### config.mk
export PLATFORM = ihp-sg13g2
export DESIGN_NAME = id_ex_pipe_reg
export DESIGN_NICKNAME = d
export VERILOG_FILES = /design/src/rtl/id_ex_pipe_reg.sv
export SDC_FILE = /design/constraint.sdc
export NUM_CORES = 1
export LEC_CHECK = 0
export BUFFER_PORTS_ARGS = -buffer_cell sg13g2_buf_2
export CORE_MARGIN = 22
export CORE_UTILIZATION = 49
export CTS_BUF_LIST = sg13g2_buf_16
export CTS_CLUSTER_SIZE = 7
export DETAILED_ROUTE_END_ITERATION = 7
export HOLD_SLACK_MARGIN = 0.06
export PLACE_DENSITY_LB_ADDON = 0.25
export SETUP_SLACK_MARGIN = 0.05
export SYNTH_ARGS = -nofsm -noshare
export SYNTH_HDL_FRONTEND = slang
export SYNTH_SLANG_ARGS = --single-unit
### constraint.sdc
create_clock -name clk -period 1.2 [get_ports clk]
set_clock_uncertainty 0.05 [all_clocks]
set_input_delay 0.24 -clock clk [delete_from_list [all_inputs] [get_ports clk]]
set_output_delay 0.24 -clock clk [all_outputs]
set_load 0.01 [all_outputs]
### src/rtl/id_ex_pipe_reg.sv
// ID/EX pipeline register: captures the decoded control bundle and operands for the EX stage,
// with stall (hold), flush (bubble insertion) and a saturating count of inserted bubbles.
module id_ex_pipe_reg #(
   parameter int         XLEN      = 32,
   parameter logic [2:0] B_DISABLE = 3'b010,
   parameter logic [1:0] J_DISABLE = 2'b00,
   parameter int         CNT_W     = 16
) (
   input  logic             clk,
   input  logic             rst,
   input  logic             stall,
   input  logic             flush,
   input  logic             valid_d,
   input  logic             reg_write_d,
   input  logic [1:0]       result_src_d,
   input  logic             mem_write_d,
   input  logic [1:0]       jump_d,
   input  logic [2:0]       branch_d,
   input  logic [2:0]       alu_ctrl_d,
   input  logic             alu_src_d,
   input  logic [XLEN-1:0]  rd1_d,
   input  logic [XLEN-1:0]  rd2_d,
   input  logic [XLEN-1:0]  imm_ext_d,
   input  logic [XLEN-1:0]  pc_d,
   input  logic [XLEN-1:0]  pc_plus4_d,
   input  logic [4:0]       rs1_d,
   input  logic [4:0]       rs2_d,
   input  logic [4:0]       rd_d,
   output logic             valid_e,
   output logic             reg_write_e,
   output logic [1:0]       result_src_e,
   output logic             mem_write_e,
   output logic [1:0]       jump_e,
   output logic [2:0]       branch_e,
   output logic [2:0]       alu_ctrl_e,
   output logic             alu_src_e,
   output logic [XLEN-1:0]  rd1_e,
   output logic [XLEN-1:0]  rd2_e,
   output logic [XLEN-1:0]  imm_ext_e,
   output logic [XLEN-1:0]  pc_e,
   output logic [XLEN-1:0]  pc_plus4_e,
   output logic [4:0]       rs1_e,
   output logic [4:0]       rs2_e,
   output logic [4:0]       rd_e,
   output logic [CNT_W-1:0] bubble_cnt
);

   typedef struct packed {
      logic            valid;
      logic            reg_write;
      logic [1:0]      result_src;
      logic            mem_write;
      logic [1:0]      jump;
      logic [2:0]      branch;
      logic [2:0]      alu_ctrl;
      logic            alu_src;
      logic [XLEN-1:0] rd1;
      logic [XLEN-1:0] rd2;
      logic [XLEN-1:0] imm_ext;
      logic [XLEN-1:0] pc;
      logic [XLEN-1:0] pc_plus4;
      logic [4:0]      rs1;
      logic [4:0]      rs2;
      logic [4:0]      rd;
   } ex_bundle_t;

   ex_bundle_t       ex_q, ex_d, in_s;
   logic [CNT_W-1:0] cnt_q, cnt_d;

   // A bubble is also the reset image: every field zero except the "no branch/no jump" codes.
   function automatic ex_bundle_t bubble();
      ex_bundle_t b;
      b        = '0;
      b.branch = B_DISABLE;
      b.jump   = J_DISABLE;
      return b;
   endfunction

   // Gather the decode-side inputs into one bundle.
   always_comb begin
      in_s            = '0;
      in_s.valid      = valid_d;
      in_s.reg_write  = reg_write_d;
      in_s.result_src = result_src_d;
      in_s.mem_write  = mem_write_d;
      in_s.jump       = jump_d;
      in_s.branch     = branch_d;
      in_s.alu_ctrl   = alu_ctrl_d;
      in_s.alu_src    = alu_src_d;
      in_s.rd1        = rd1_d;
      in_s.rd2        = rd2_d;
      in_s.imm_ext    = imm_ext_d;
      in_s.pc         = pc_d;
      in_s.pc_plus4   = pc_plus4_d;
      in_s.rs1        = rs1_d;
      in_s.rs2        = rs2_d;
      in_s.rd         = rd_d;
   end

   // Next-state selection: flush beats stall beats a normal load.
   always_comb begin
      ex_d  = ex_q;
      cnt_d = cnt_q;
      if (flush) begin
         ex_d = bubble();
         if (cnt_q != {CNT_W{1'b1}}) begin
            cnt_d = cnt_q + {{(CNT_W-1){1'b0}}, 1'b1};
         end else begin
            cnt_d = cnt_q;
         end
      end else if (stall) begin
         ex_d = ex_q;
      end else begin
         ex_d = in_s;
         // An empty slot still carries its fields but must not touch architectural state.
         if (!valid_d) begin
            ex_d.reg_write = 1'b0;
            ex_d.mem_write = 1'b0;
            ex_d.jump      = J_DISABLE;
            ex_d.branch    = B_DISABLE;
         end else begin
            ex_d.reg_write = reg_write_d;
         end
      end
   end

   // State registers with synchronous reset.
   always_ff @(posedge clk) begin
      if (rst) begin
         ex_q  <= bubble();
         cnt_q <= '0;
      end else begin
         ex_q  <= ex_d;
         cnt_q <= cnt_d;
      end
   end

   assign valid_e      = ex_q.valid;
   assign reg_write_e  = ex_q.reg_write;
   assign result_src_e = ex_q.result_src;
   assign mem_write_e  = ex_q.mem_write;
   assign jump_e       = ex_q.jump;
   assign branch_e     = ex_q.branch;
   assign alu_ctrl_e   = ex_q.alu_ctrl;
   assign alu_src_e    = ex_q.alu_src;
   assign rd1_e        = ex_q.rd1;
   assign rd2_e        = ex_q.rd2;
   assign imm_ext_e    = ex_q.imm_ext;
   assign pc_e         = ex_q.pc;
   assign pc_plus4_e   = ex_q.pc_plus4;
   assign rs1_e        = ex_q.rs1;
   assign rs2_e        = ex_q.rs2;
   assign rd_e         = ex_q.rd;
   assign bubble_cnt   = cnt_q;

endmodule

==> impl_metrics.tcl, run 1 <==
set metrics [dict create \
    swShare 0.1564 \
    p_per_area_nw_per_um2 747.9 \
    htreeDepth 3 \
    viasPerCell 5.091 \
    cts_buffers 39 \
    finalCritPeriodShare 0.9328 \
    grt_pass1_vias 8400 \
    clockRootBuffer "buf_16" \
    power_frac_seq 0.534 \
    synth.cell_area_sq_um 16110 \
    internal-power_w 0.01511 \
    clock_sinks 205 \
    place_ws_ns -0.01249 \
    rrSetupSlack_ns 0.08 \
    min-delay-start "rd1_d[11]" \
    dr_total_vias 8268 \
    r2r-start "bubble_cnt[2]$_SDFFE_PP0P_" \
    pwr-share-clk 0.407 \
    slew_headroom 0.9224 \
    die_w_microns 225.3 \
    start_util 0.5012 \
    gp_congestion 0.6245 \
    totalWireLength_microns 43160 \
    grt_max_degree 9 \
    grt_pass1_wl_microns 62910 \
    rsz0062_at_grt "yes" \
    worstPathRequired_ns 1.28 \
    comb_power_share 0.060 \
    avgSynthCellArea_sq_um 17.73 \
    num-nets-final 1816 \
    die_h_microns 225.3 \
    synth_top_cell_by_area "dfrbpq_1" \
    rows 47 \
    hold_class "in2reg" \
    dpl.hpwl_microns 35090 \
    setup_slack_ns 0.08065 \
    seq_area_frac_synth 0.6233 \
    fmax_ghz 0.8934 \
    status "completed" \
    drive_gt1_frac 0.3054 \
    setup_viol 0 \
    drv_fanout 0 \
    endpoint_kind "flop" \
    multi_input_area_sq_um 5454 \
    reg2reg_depth 5 \
    synth-seq-cells 205 \
    final_cell_mix "423 x buf_2, 205 x tiehi, 204 x dfrbpq_1" \
    ant_nets 0 \
    cp.arrival_ns 1.20 \
    antenna_found_initial 0 \
    slew_viol_final 0 \
    portBuffers 397 \
    path_class "reg2reg" \
    netSwitchingPower_w 0.002802 \
    cts_tree "built" \
    reg2reg_to "bubble_cnt[5]$_SDFFE_PP0P_" \
    grt-ovfl-total 0 \
    synth_area_leaders "dfrbpq_1 62%, a21oi_1 11%, nand2b_1 10%" \
    taps 0 \
    diodes 0 \
    yosysUniqueCellTypes 25 \
    track_usage 0.1098 \
    holdPathEnd "rd1_e[11]$_SDFFE_PP0N_" \
    drtIter0Drc 412 \
    post-route-util 0.7449 \
    dr.pass1.iters 5 \
    drcViolationCount 0 \
    fp.dieArea_sq_um 50780 \
    max_slew.worst_pin.slew_ns 0.1946 \
    min_path_cells 3 \
    synth_ff_type "dfrbpq_1" \
    hold_viol_final 0 \
    clockBufferDepth 3 \
    max-vdd-ir-drop_mv 9.891 \
    path_max_fanout 5 \
    post-route-min-period_ns 1.119 \
    drv_cap 0 \
    yosys_warnings 1 \
    num-fill-cells 1413 \
    path_clk_slew_ns 0.02 \
    io_pins 398 \
    core_area_sq_um 32150 \
    syn2layout_area_growth_pct 48.62 \
    start_kind "flop" \
    mostFrequentLayoutCell "buf_2" \
    synth_cells 909 \
    leakage_nw 692.9 \
    clkLatencyLatePin_ns 0.25 \
    seqCellArea_sq_um 10040 \
    netlist.area_leader.share 0.6233 \
    wl_per_cell_microns 26.58 \
]
sequential cells by signal, summed over array words and instances (netlist names), 3 cells and up:
signal      count
branch_e        3
rs1_e           5
rs2_e           5
alu_ctrl_e      3
pc_e           32
imm_ext_e      32
bubble_cnt     16
rd_e            5
rd1_e          32
pc_plus4_e     32
rd2_e          32
kinds of logic (layout without fill, tap and decap cells):
group / count (synthesis) / in the layout / share of synthesized area
DFF: 205 / 205 / 0.6233
and+or+nand+nor: 422 / 422 / 0.2189
muxes: 5 / 5 / 0.005630
buffers and inverters: 75 / 586 / 0.03783
AOI/OAI and AO/OA: 201 / 201 / 0.1139
other: 1 / 205 / 0.0004504
worst max-delay path: stages, from the launching register on:
cell and delay (ns):
dfrbpq_1 0.18, buf_1 0.12, and4_1 0.24, nand3_1 0.10, nor2_1 0.12, mux2_1 0.19
worst max-delay path by stage:
stage                                    start                           to  slack (ns)
floorplan           bubble_cnt[8]$_SDFFE_PP0P_  bubble_cnt[14]$_SDFFE_PP0P_        0.11
global placement                         flush   bubble_cnt[8]$_SDFFE_PP0P_        0.02
detailed placement                       stall         rd_e[4]$_SDFFE_PP0N_       -0.01
CTS                 bubble_cnt[5]$_SDFFE_PP0P_  bubble_cnt[14]$_SDFFE_PP0P_        0.07
global route        bubble_cnt[2]$_SDFFE_PP0P_   bubble_cnt[5]$_SDFFE_PP0P_        0.02
finish              bubble_cnt[2]$_SDFFE_PP0P_   bubble_cnt[5]$_SDFFE_PP0P_        0.08
cells in the mapped netlist, types with 2 or more instances:
cell and count:
o21ai_1 3, nor3_1 8, nand2_1 184, or2_1 2, and4_1 2, nand2b_1 181
nor2b_1 8, nand3_1 6, mux2_1 5, nor4_1 4, dfrbpq_1 205, inv_1 5
buf_2 24, a21oi_1 191, nor2_1 17, buf_4 2, nand4_1 5, a22oi_1 7
nor4_2 2, buf_1 43
stage by stage:
| stage | hold WS (ns) | TNS [ns] | power [W] | std cells | instance area, sq um |
|---|---|---|---|---|---|
| 6_report | 0.1157 | 0 | 0.01791 | 1624 | 23950 |
| 5_1_grt | 0.08774 | 0 | 0.01833 | 1624 | 23950 |
| 4_1_cts | 0.08661 | 0 | 0.01794 | 1623 | 23920 |
| 3_5_place_dp | 0.2379 | -0.01543 | 0.01067 | 1580 | 22010 |
| 3_3_place_gp | 0.2299 | 0 | 0.01065 | 1579 | 22000 |
| 2_1_floorplan | 0.2483 | 0 | 0.01008 | 1113 | 17590 |
final cells by class:
class / instances / area share
tie cells: 205 / 0.06213
clock buffers: 42 / 0.07955
flip-flops and latches: 205 / 0.4194
repair buffers: 539 / 0.2100
inverters: 5 / 0.001136
multi-input cells: 628 / 0.2277
per-layer routing:
| layer | vias to the layer above | routed length, microns | global-route usage |
|---|---|---|---|
| Metal4 | 0 | 1377 | 0.002163 |
| Metal1 | 4382 | - | - |
| Metal3 | 161 | 17840 | 0.1618 |
| Metal2 | 3725 | 23940 | 0.2898 |
| Metal5 | - | 0 | 0 |
what timing repair did:
action / in CTS / in global routing
setup buffers: 1 / 1
endpoints found under the setup margin: 2 / 13
hold buffers: 0 / 0
gates resized for setup: 1 / 4
hold endpoints to repair: 0 / 0
pin swaps: 1 / 0
power groups by stage:
stage / Clock [W] / Sequential [W] / Combinational, W
floorplan: 0 / 0.00965 / 0.000431
global placement: 0 / 0.00962 / 0.00103
detailed placement: 0 / 0.00962 / 0.00105
CTS: 0.00733 / 0.00956 / 0.00106
global route: 0.00759 / 0.00957 / 0.00117
finish: 0.00728 / 0.00956 / 0.00107
Power figures use the tool's default switching activity.
==> inputs of run 2 (changes only) <==
PLACE_DENSITY = 0.82   (was unset)
PLACE_DENSITY_LB_ADDON = unset   (was 0.25)
==> run 2 against run 1 <==
Hold slack better by 0.0025 ns; count of clock-buffer cells in the layout did not move; global-route usage grew 0.14 points; worst setup slack improved by 0.0067 ns; combinational power hardly changed; via count up 1.8%; critical path type unchanged.
==> impl_metrics.tcl, run 2 (synthesis results as in run 1) <==
set metrics [dict create \
    status "completed" \
    die_h_microns 225.3 \
    worstPathCellList "nand4_1, buf_2, nor4_2, buf_2, nand3_1, nor2b_1" \
    dpl.hpwl_microns 35890 \
    start_util 0.5012 \
    r2r-start "bubble_cnt[6]$_SDFFE_PP0P_" \
    max_stage_delay_ns 0.19 \
    post-route-util 0.7418 \
    clock_sinks 205 \
    die_w_microns 225.3 \
    post-route-min-period_ns 1.113 \
    stdcell_count 1617 \
    ant_nets 0 \
    drtIter0Drc 449 \
    path_clk_slew_ns 0.02 \
    cp.arrival_ns 1.19 \
    finalCritPeriodShare 0.9272 \
    worstPathRequired_ns 1.28 \
    dr.pass1.iters 4 \
    grt_pass1_vias 8448 \
    portBuffers 397 \
    viasPerCell 5.203 \
    slew_headroom 0.9143 \
    fp.dieArea_sq_um 50780 \
    htreeDepth 3 \
    mostFrequentLayoutCell "buf_2" \
    cts_tree "built" \
    drv_fanout 0 \
    gp_congestion 0.6057 \
    hold_class "in2reg" \
    syn2layout_area_growth_pct 48.00 \
    slew_viol_final 0 \
    clockBufferDepth 3 \
    wl_per_cell_microns 27.22 \
    path_buf_inv 2 \
    place_inst 1570 \
    drcViolationCount 0 \
    rsz0062_at_grt "no" \
    hold_viol_final 0 \
    grt-ovfl-total 0 \
    critical-path-top-delay-family "simple AND/OR/NAND/NOR gates" \
    final_cell_mix "418 x buf_2, 205 x tiehi, 201 x dfrbpq_1" \
    path_max_fanout 4 \
    diodes 0 \
    path_class "reg2reg" \
    dr_total_vias 8414 \
    drive_gt1_frac 0.3043 \
    clockRootBuffer "buf_16" \
    max_slew.worst_pin.slew_ns 0.2150 \
    fmax_ghz 0.8987 \
    setup_slack_ns 0.08733 \
    num-nets-final 1809 \
    clkLatencyLatePin_ns 0.25 \
    grt_max_degree 9 \
    track_usage 0.1112 \
    place_ws_ns -0.02125 \
    crit_slowest_cell "dfrbpq_2" \
    endpoint_kind "flop" \
    leakage_nw 703.9 \
    grt_pass1_wl_microns 63790 \
    setup_viol 0 \
    totalWireLength_microns 44020 \
    startpoint "bubble_cnt[6]$_SDFFE_PP0P_" \
    core_area_sq_um 32150 \
    min-delay-start "rd2_d[13]" \
    rows 47 \
    crit_top_cell "buf_2" \
    drv_cap 0 \
    start_kind "flop" \
    antenna_found_initial 0 \
    taps 0 \
    cts_buffers 39 \
    p_per_area_nw_per_um2 750.3 \
    max-vdd-ir-drop_mv 14.66 \
    io_pins 398 \
]
-- run 2: cell count changes in the layout (fill, tap and decap cells not counted) --
| cell | change |
|---|---|
| buf_2 | -5 |
| dfrbpq_1 | -3 |
| dfrbpq_2 | +3 |
| buf_1 | +1 |
| buf_8 | -3 |
| nor2_2 | +1 |
| nor2_1 | -1 |
-- run 2: repair_timing --
action	4_1_cts	5_1_grt
setup buffers	0	5
resized for setup	0	8
endpoints found under the setup margin	0	10
hold buffers	0	0
-- run 2: worst min-delay path, delay by kind of cell --
family,cells,cell delay [ns]
buffers and inverters,1,0.06
AO/OA/AOI/OAI,1,0.05
AND/OR/NAND/NOR,1,0.03
-- run 2: power by group --
| part | switching [W] | internal, W | total, W |
|---|---|---|---|
| sequential | 0.0000640 | 0.00949 | 0.00956 |
| combinational | 0.000543 | 0.000519 | 0.00106 |
| clock | 0.00219 | 0.00508 | 0.00728 |
-- run 2: metrics by stage --
step	hold WS [ns]	total power, W	area (sq um)	TNS [ns]
6_report	0.1182	0.01789	23850	0
3_3_place_gp	0.2282	0.01063	21870	0
2_1_floorplan	0.2483	0.01008	17590	0
4_1_cts	0.08472	0.01793	23790	0
3_5_place_dp	0.2371	0.01066	21880	-0.02125
5_1_grt	0.08460	0.01830	23850	0
-- run 2: per-layer routing --
metal   up-vias  wire, microns  global-route usage
Metal1     4363              -                   -
Metal5        -              0                   0
Metal2     3828          25210              0.3037
Metal3      223          16930              0.1535
Metal4        0           1887            0.005538
-- run 2: path summary, 6_finish.rpt --
check / endpoint / slack (ns) / cells past startpoint
max: bubble_cnt[13]$_SDFFE_PP0P_ / 0.09 / 6
min: rd2_e[13]$_SDFFE_PP0N_ / 0.12 / 3
max reg2reg: bubble_cnt[13]$_SDFFE_PP0P_ / 0.09 / 6
min reg2reg: pc_plus4_e[28]$_SDFFE_PP0N_ / 0.24 / 2
-- run 2: area by class of cell --
cell class,count,area (sq um)
flip-flops and latches,205,10050
tie cells,205,1488
inverters,5,27.22
fillers,1381,8301
repair buffers,532,4921
multi-input cells,628,5458
clock buffers,42,1905
==> inputs of run 3 (changes only) <==
CORE_UTILIZATION = 53   (was 49)
PLACE_DENSITY = 0.87   (was 0.82)
clock period = 1.3 ns   (was 1.2 ns; I/O delays follow)
==> run 3 against run 2 <==
Die area is 6.1% lower; non-clock buffer count is 7 lower; first-iteration DRC count is 20% higher; via count is 2.6% higher; fmax is 6.0% lower.
==> impl_metrics.tcl, run 3 (synthesis results as in run 1) <==
set metrics [dict create \
    wl_metal2_microns 26370 \
    drv_cap 0 \
    r2r-start "bubble_cnt[7]$_SDFFE_PP0P_" \
    dr_total_vias 8636 \
    final_cell_mix "408 x buf_2, 205 x dfrbpq_1, 205 x tiehi" \
    netSwitchingPower_w 0.002609 \
    finalPower_w 0.01652 \
    min-delay-start "rd1_d[5]" \
    rsz0062_at_grt "no" \
    wl_metal4_microns 2297 \
    syn2layout_area_growth_pct 46.66 \
    p_per_area_nw_per_um2 699.1 \
    cts_tree "built" \
    antenna_found_initial 0 \
    clockRootBuffer "buf_16" \
    worstPathCellList "nand4_1, buf_1, nor3_1, and3_1, nor3_1" \
    die_w_microns 218.4 \
    clockBufferDepth 3 \
    postCtsSetupBuffers 0 \
    hold_class "in2reg" \
    status "completed" \
    clkLatencyLatePin_ns 0.25 \
    grt_pass1_vias 8361 \
    die_h_microns 218.4 \
    path_max_fanout 6 \
    startpoint "bubble_cnt[7]$_SDFFE_PP0P_" \
    htreeDepth 3 \
    path_clk_slew_ns 0.02 \
    setup_slack_ns 0.1157 \
    cts_resized 0 \
    finalCritPeriodShare 0.9110 \
    setup_viol 0 \
    tns_ns 0 \
    slew_viol_final 0 \
    path_class "reg2reg" \
    post-route-util 0.7974 \
    gp_congestion 0.6130 \
    max_stage_delay_ns 0.23 \
    portBuffers 397 \
    grt-ovfl-total 0 \
    diodes 0 \
    rrSetupSlack_ns 0.12 \
    swShare 0.1579 \
    cts_hold_buf 0 \
    post-route-min-period_ns 1.184 \
    drv_fanout 0 \
    place_ws_ns 0.01920 \
    ant_nets 0 \
    grt_max_degree 9 \
    drcViolationCount 0 \
    cp.arrival_ns 1.26 \
    fmax_ghz 0.8444 \
    power_frac_seq 0.534 \
    worstPathRequired_ns 1.38 \
    drive_gt1_frac 0.2901 \
    mostFrequentLayoutCell "buf_2" \
    track_usage 0.1236 \
    dpl.hpwl_microns 35330 \
    reg2reg_depth 5 \
    hold_viol_final 0 \
    pwr-share-clk 0.407 \
    grt_pass1_wl_microns 65940 \
    hold_slack_ns 0.1384 \
    fp.dieArea_sq_um 47680 \
    start_kind "flop" \
    crit_top_cell "nor3_1" \
    min_path_cells 3 \
    viasPerCell 5.364 \
    leakage_nw 569.3 \
    taps 0 \
    dr.pass1.iters 5 \
    max-vdd-ir-drop_mv 13.19 \
    wl_per_cell_microns 28.34 \
    totalWireLength_microns 45620 \
    crit_slowest_cell "dfrbpq_1" \
    num-nets-final 1802 \
    core_area_sq_um 29640 \
    clock_sinks 205 \
    routed-wl-metal3_microns 16960 \
    cts_buffers 39 \
    io_pins 398 \
    comb_power_share 0.059 \
    max_slew.worst_pin.slew_ns 0.2217 \
    start_util 0.5437 \
    drtIter0Drc 541 \
    rows 45 \
    endpoint_kind "flop" \
    reg2reg_to "bubble_cnt[11]$_SDFFE_PP0P_" \
    slew_headroom 0.9116 \
    internal-power_w 0.01391 \
    holdPathEnd "rd1_e[5]$_SDFFE_PP0N_" \
]
==> run 3: through the flow <==
stage / cells / cell area, sq um
2_1_floorplan: 1113 / 17590
3_3_place_gp: 1559 / 21650
3_5_place_dp: 1562 / 21670
4_1_cts: 1604 / 23580
5_1_grt: 1610 / 23630
6_report: 1610 / 23630
==> run 3: worst max path at each step <==
stage                     slack (ns)                          end
after global routing            0.04  bubble_cnt[14]$_SDFFE_PP0P_
after detailed placement        0.02   bubble_cnt[9]$_SDFFE_PP0P_
final                           0.12  bubble_cnt[11]$_SDFFE_PP0P_
after global placement          0.09   bubble_cnt[9]$_SDFFE_PP0P_
after CTS                       0.05  bubble_cnt[14]$_SDFFE_PP0P_
after floorplan                 0.21  bubble_cnt[14]$_SDFFE_PP0P_
==> run 3: per-layer routing <==
layer / track usage / part of all wire / vias up
Metal1: - / - / 4343
Metal2: 0.3554 / 0.58 / 4004
Metal3: 0.1591 / 0.37 / 289
Metal4: 0.003618 / 0.050 / 0
Metal5: 0 / 0 / -
==> run 3: worst max-delay path, delay by kind of cell (launching register included) <==
family | cells | cell delay, ns
and+or+nand+nor | 4 | 0.64
DFF | 1 | 0.23
buffers and inverters | 1 | 0.15
==> run 3: power groups by stage <==
stage	logic [W]	registers, W	clock network, W
final	0.000970	0.00882	0.00673
after CTS	0.000947	0.00882	0.00675
after detailed placement	0.000927	0.00888	0
after global placement	0.000899	0.00887	0
after floorplan	0.000397	0.00891	0
after global routing	0.00106	0.00883	0.00699
==> run 3: cell type report <==
cell class,instances,area (sq um)
inverters,5,27.22
repair buffers,525,4716
tie cells,205,1488
clock buffers,42,1905
fillers,1134,6006
flip-flops and latches,205,10040
multi-input cells,628,5454
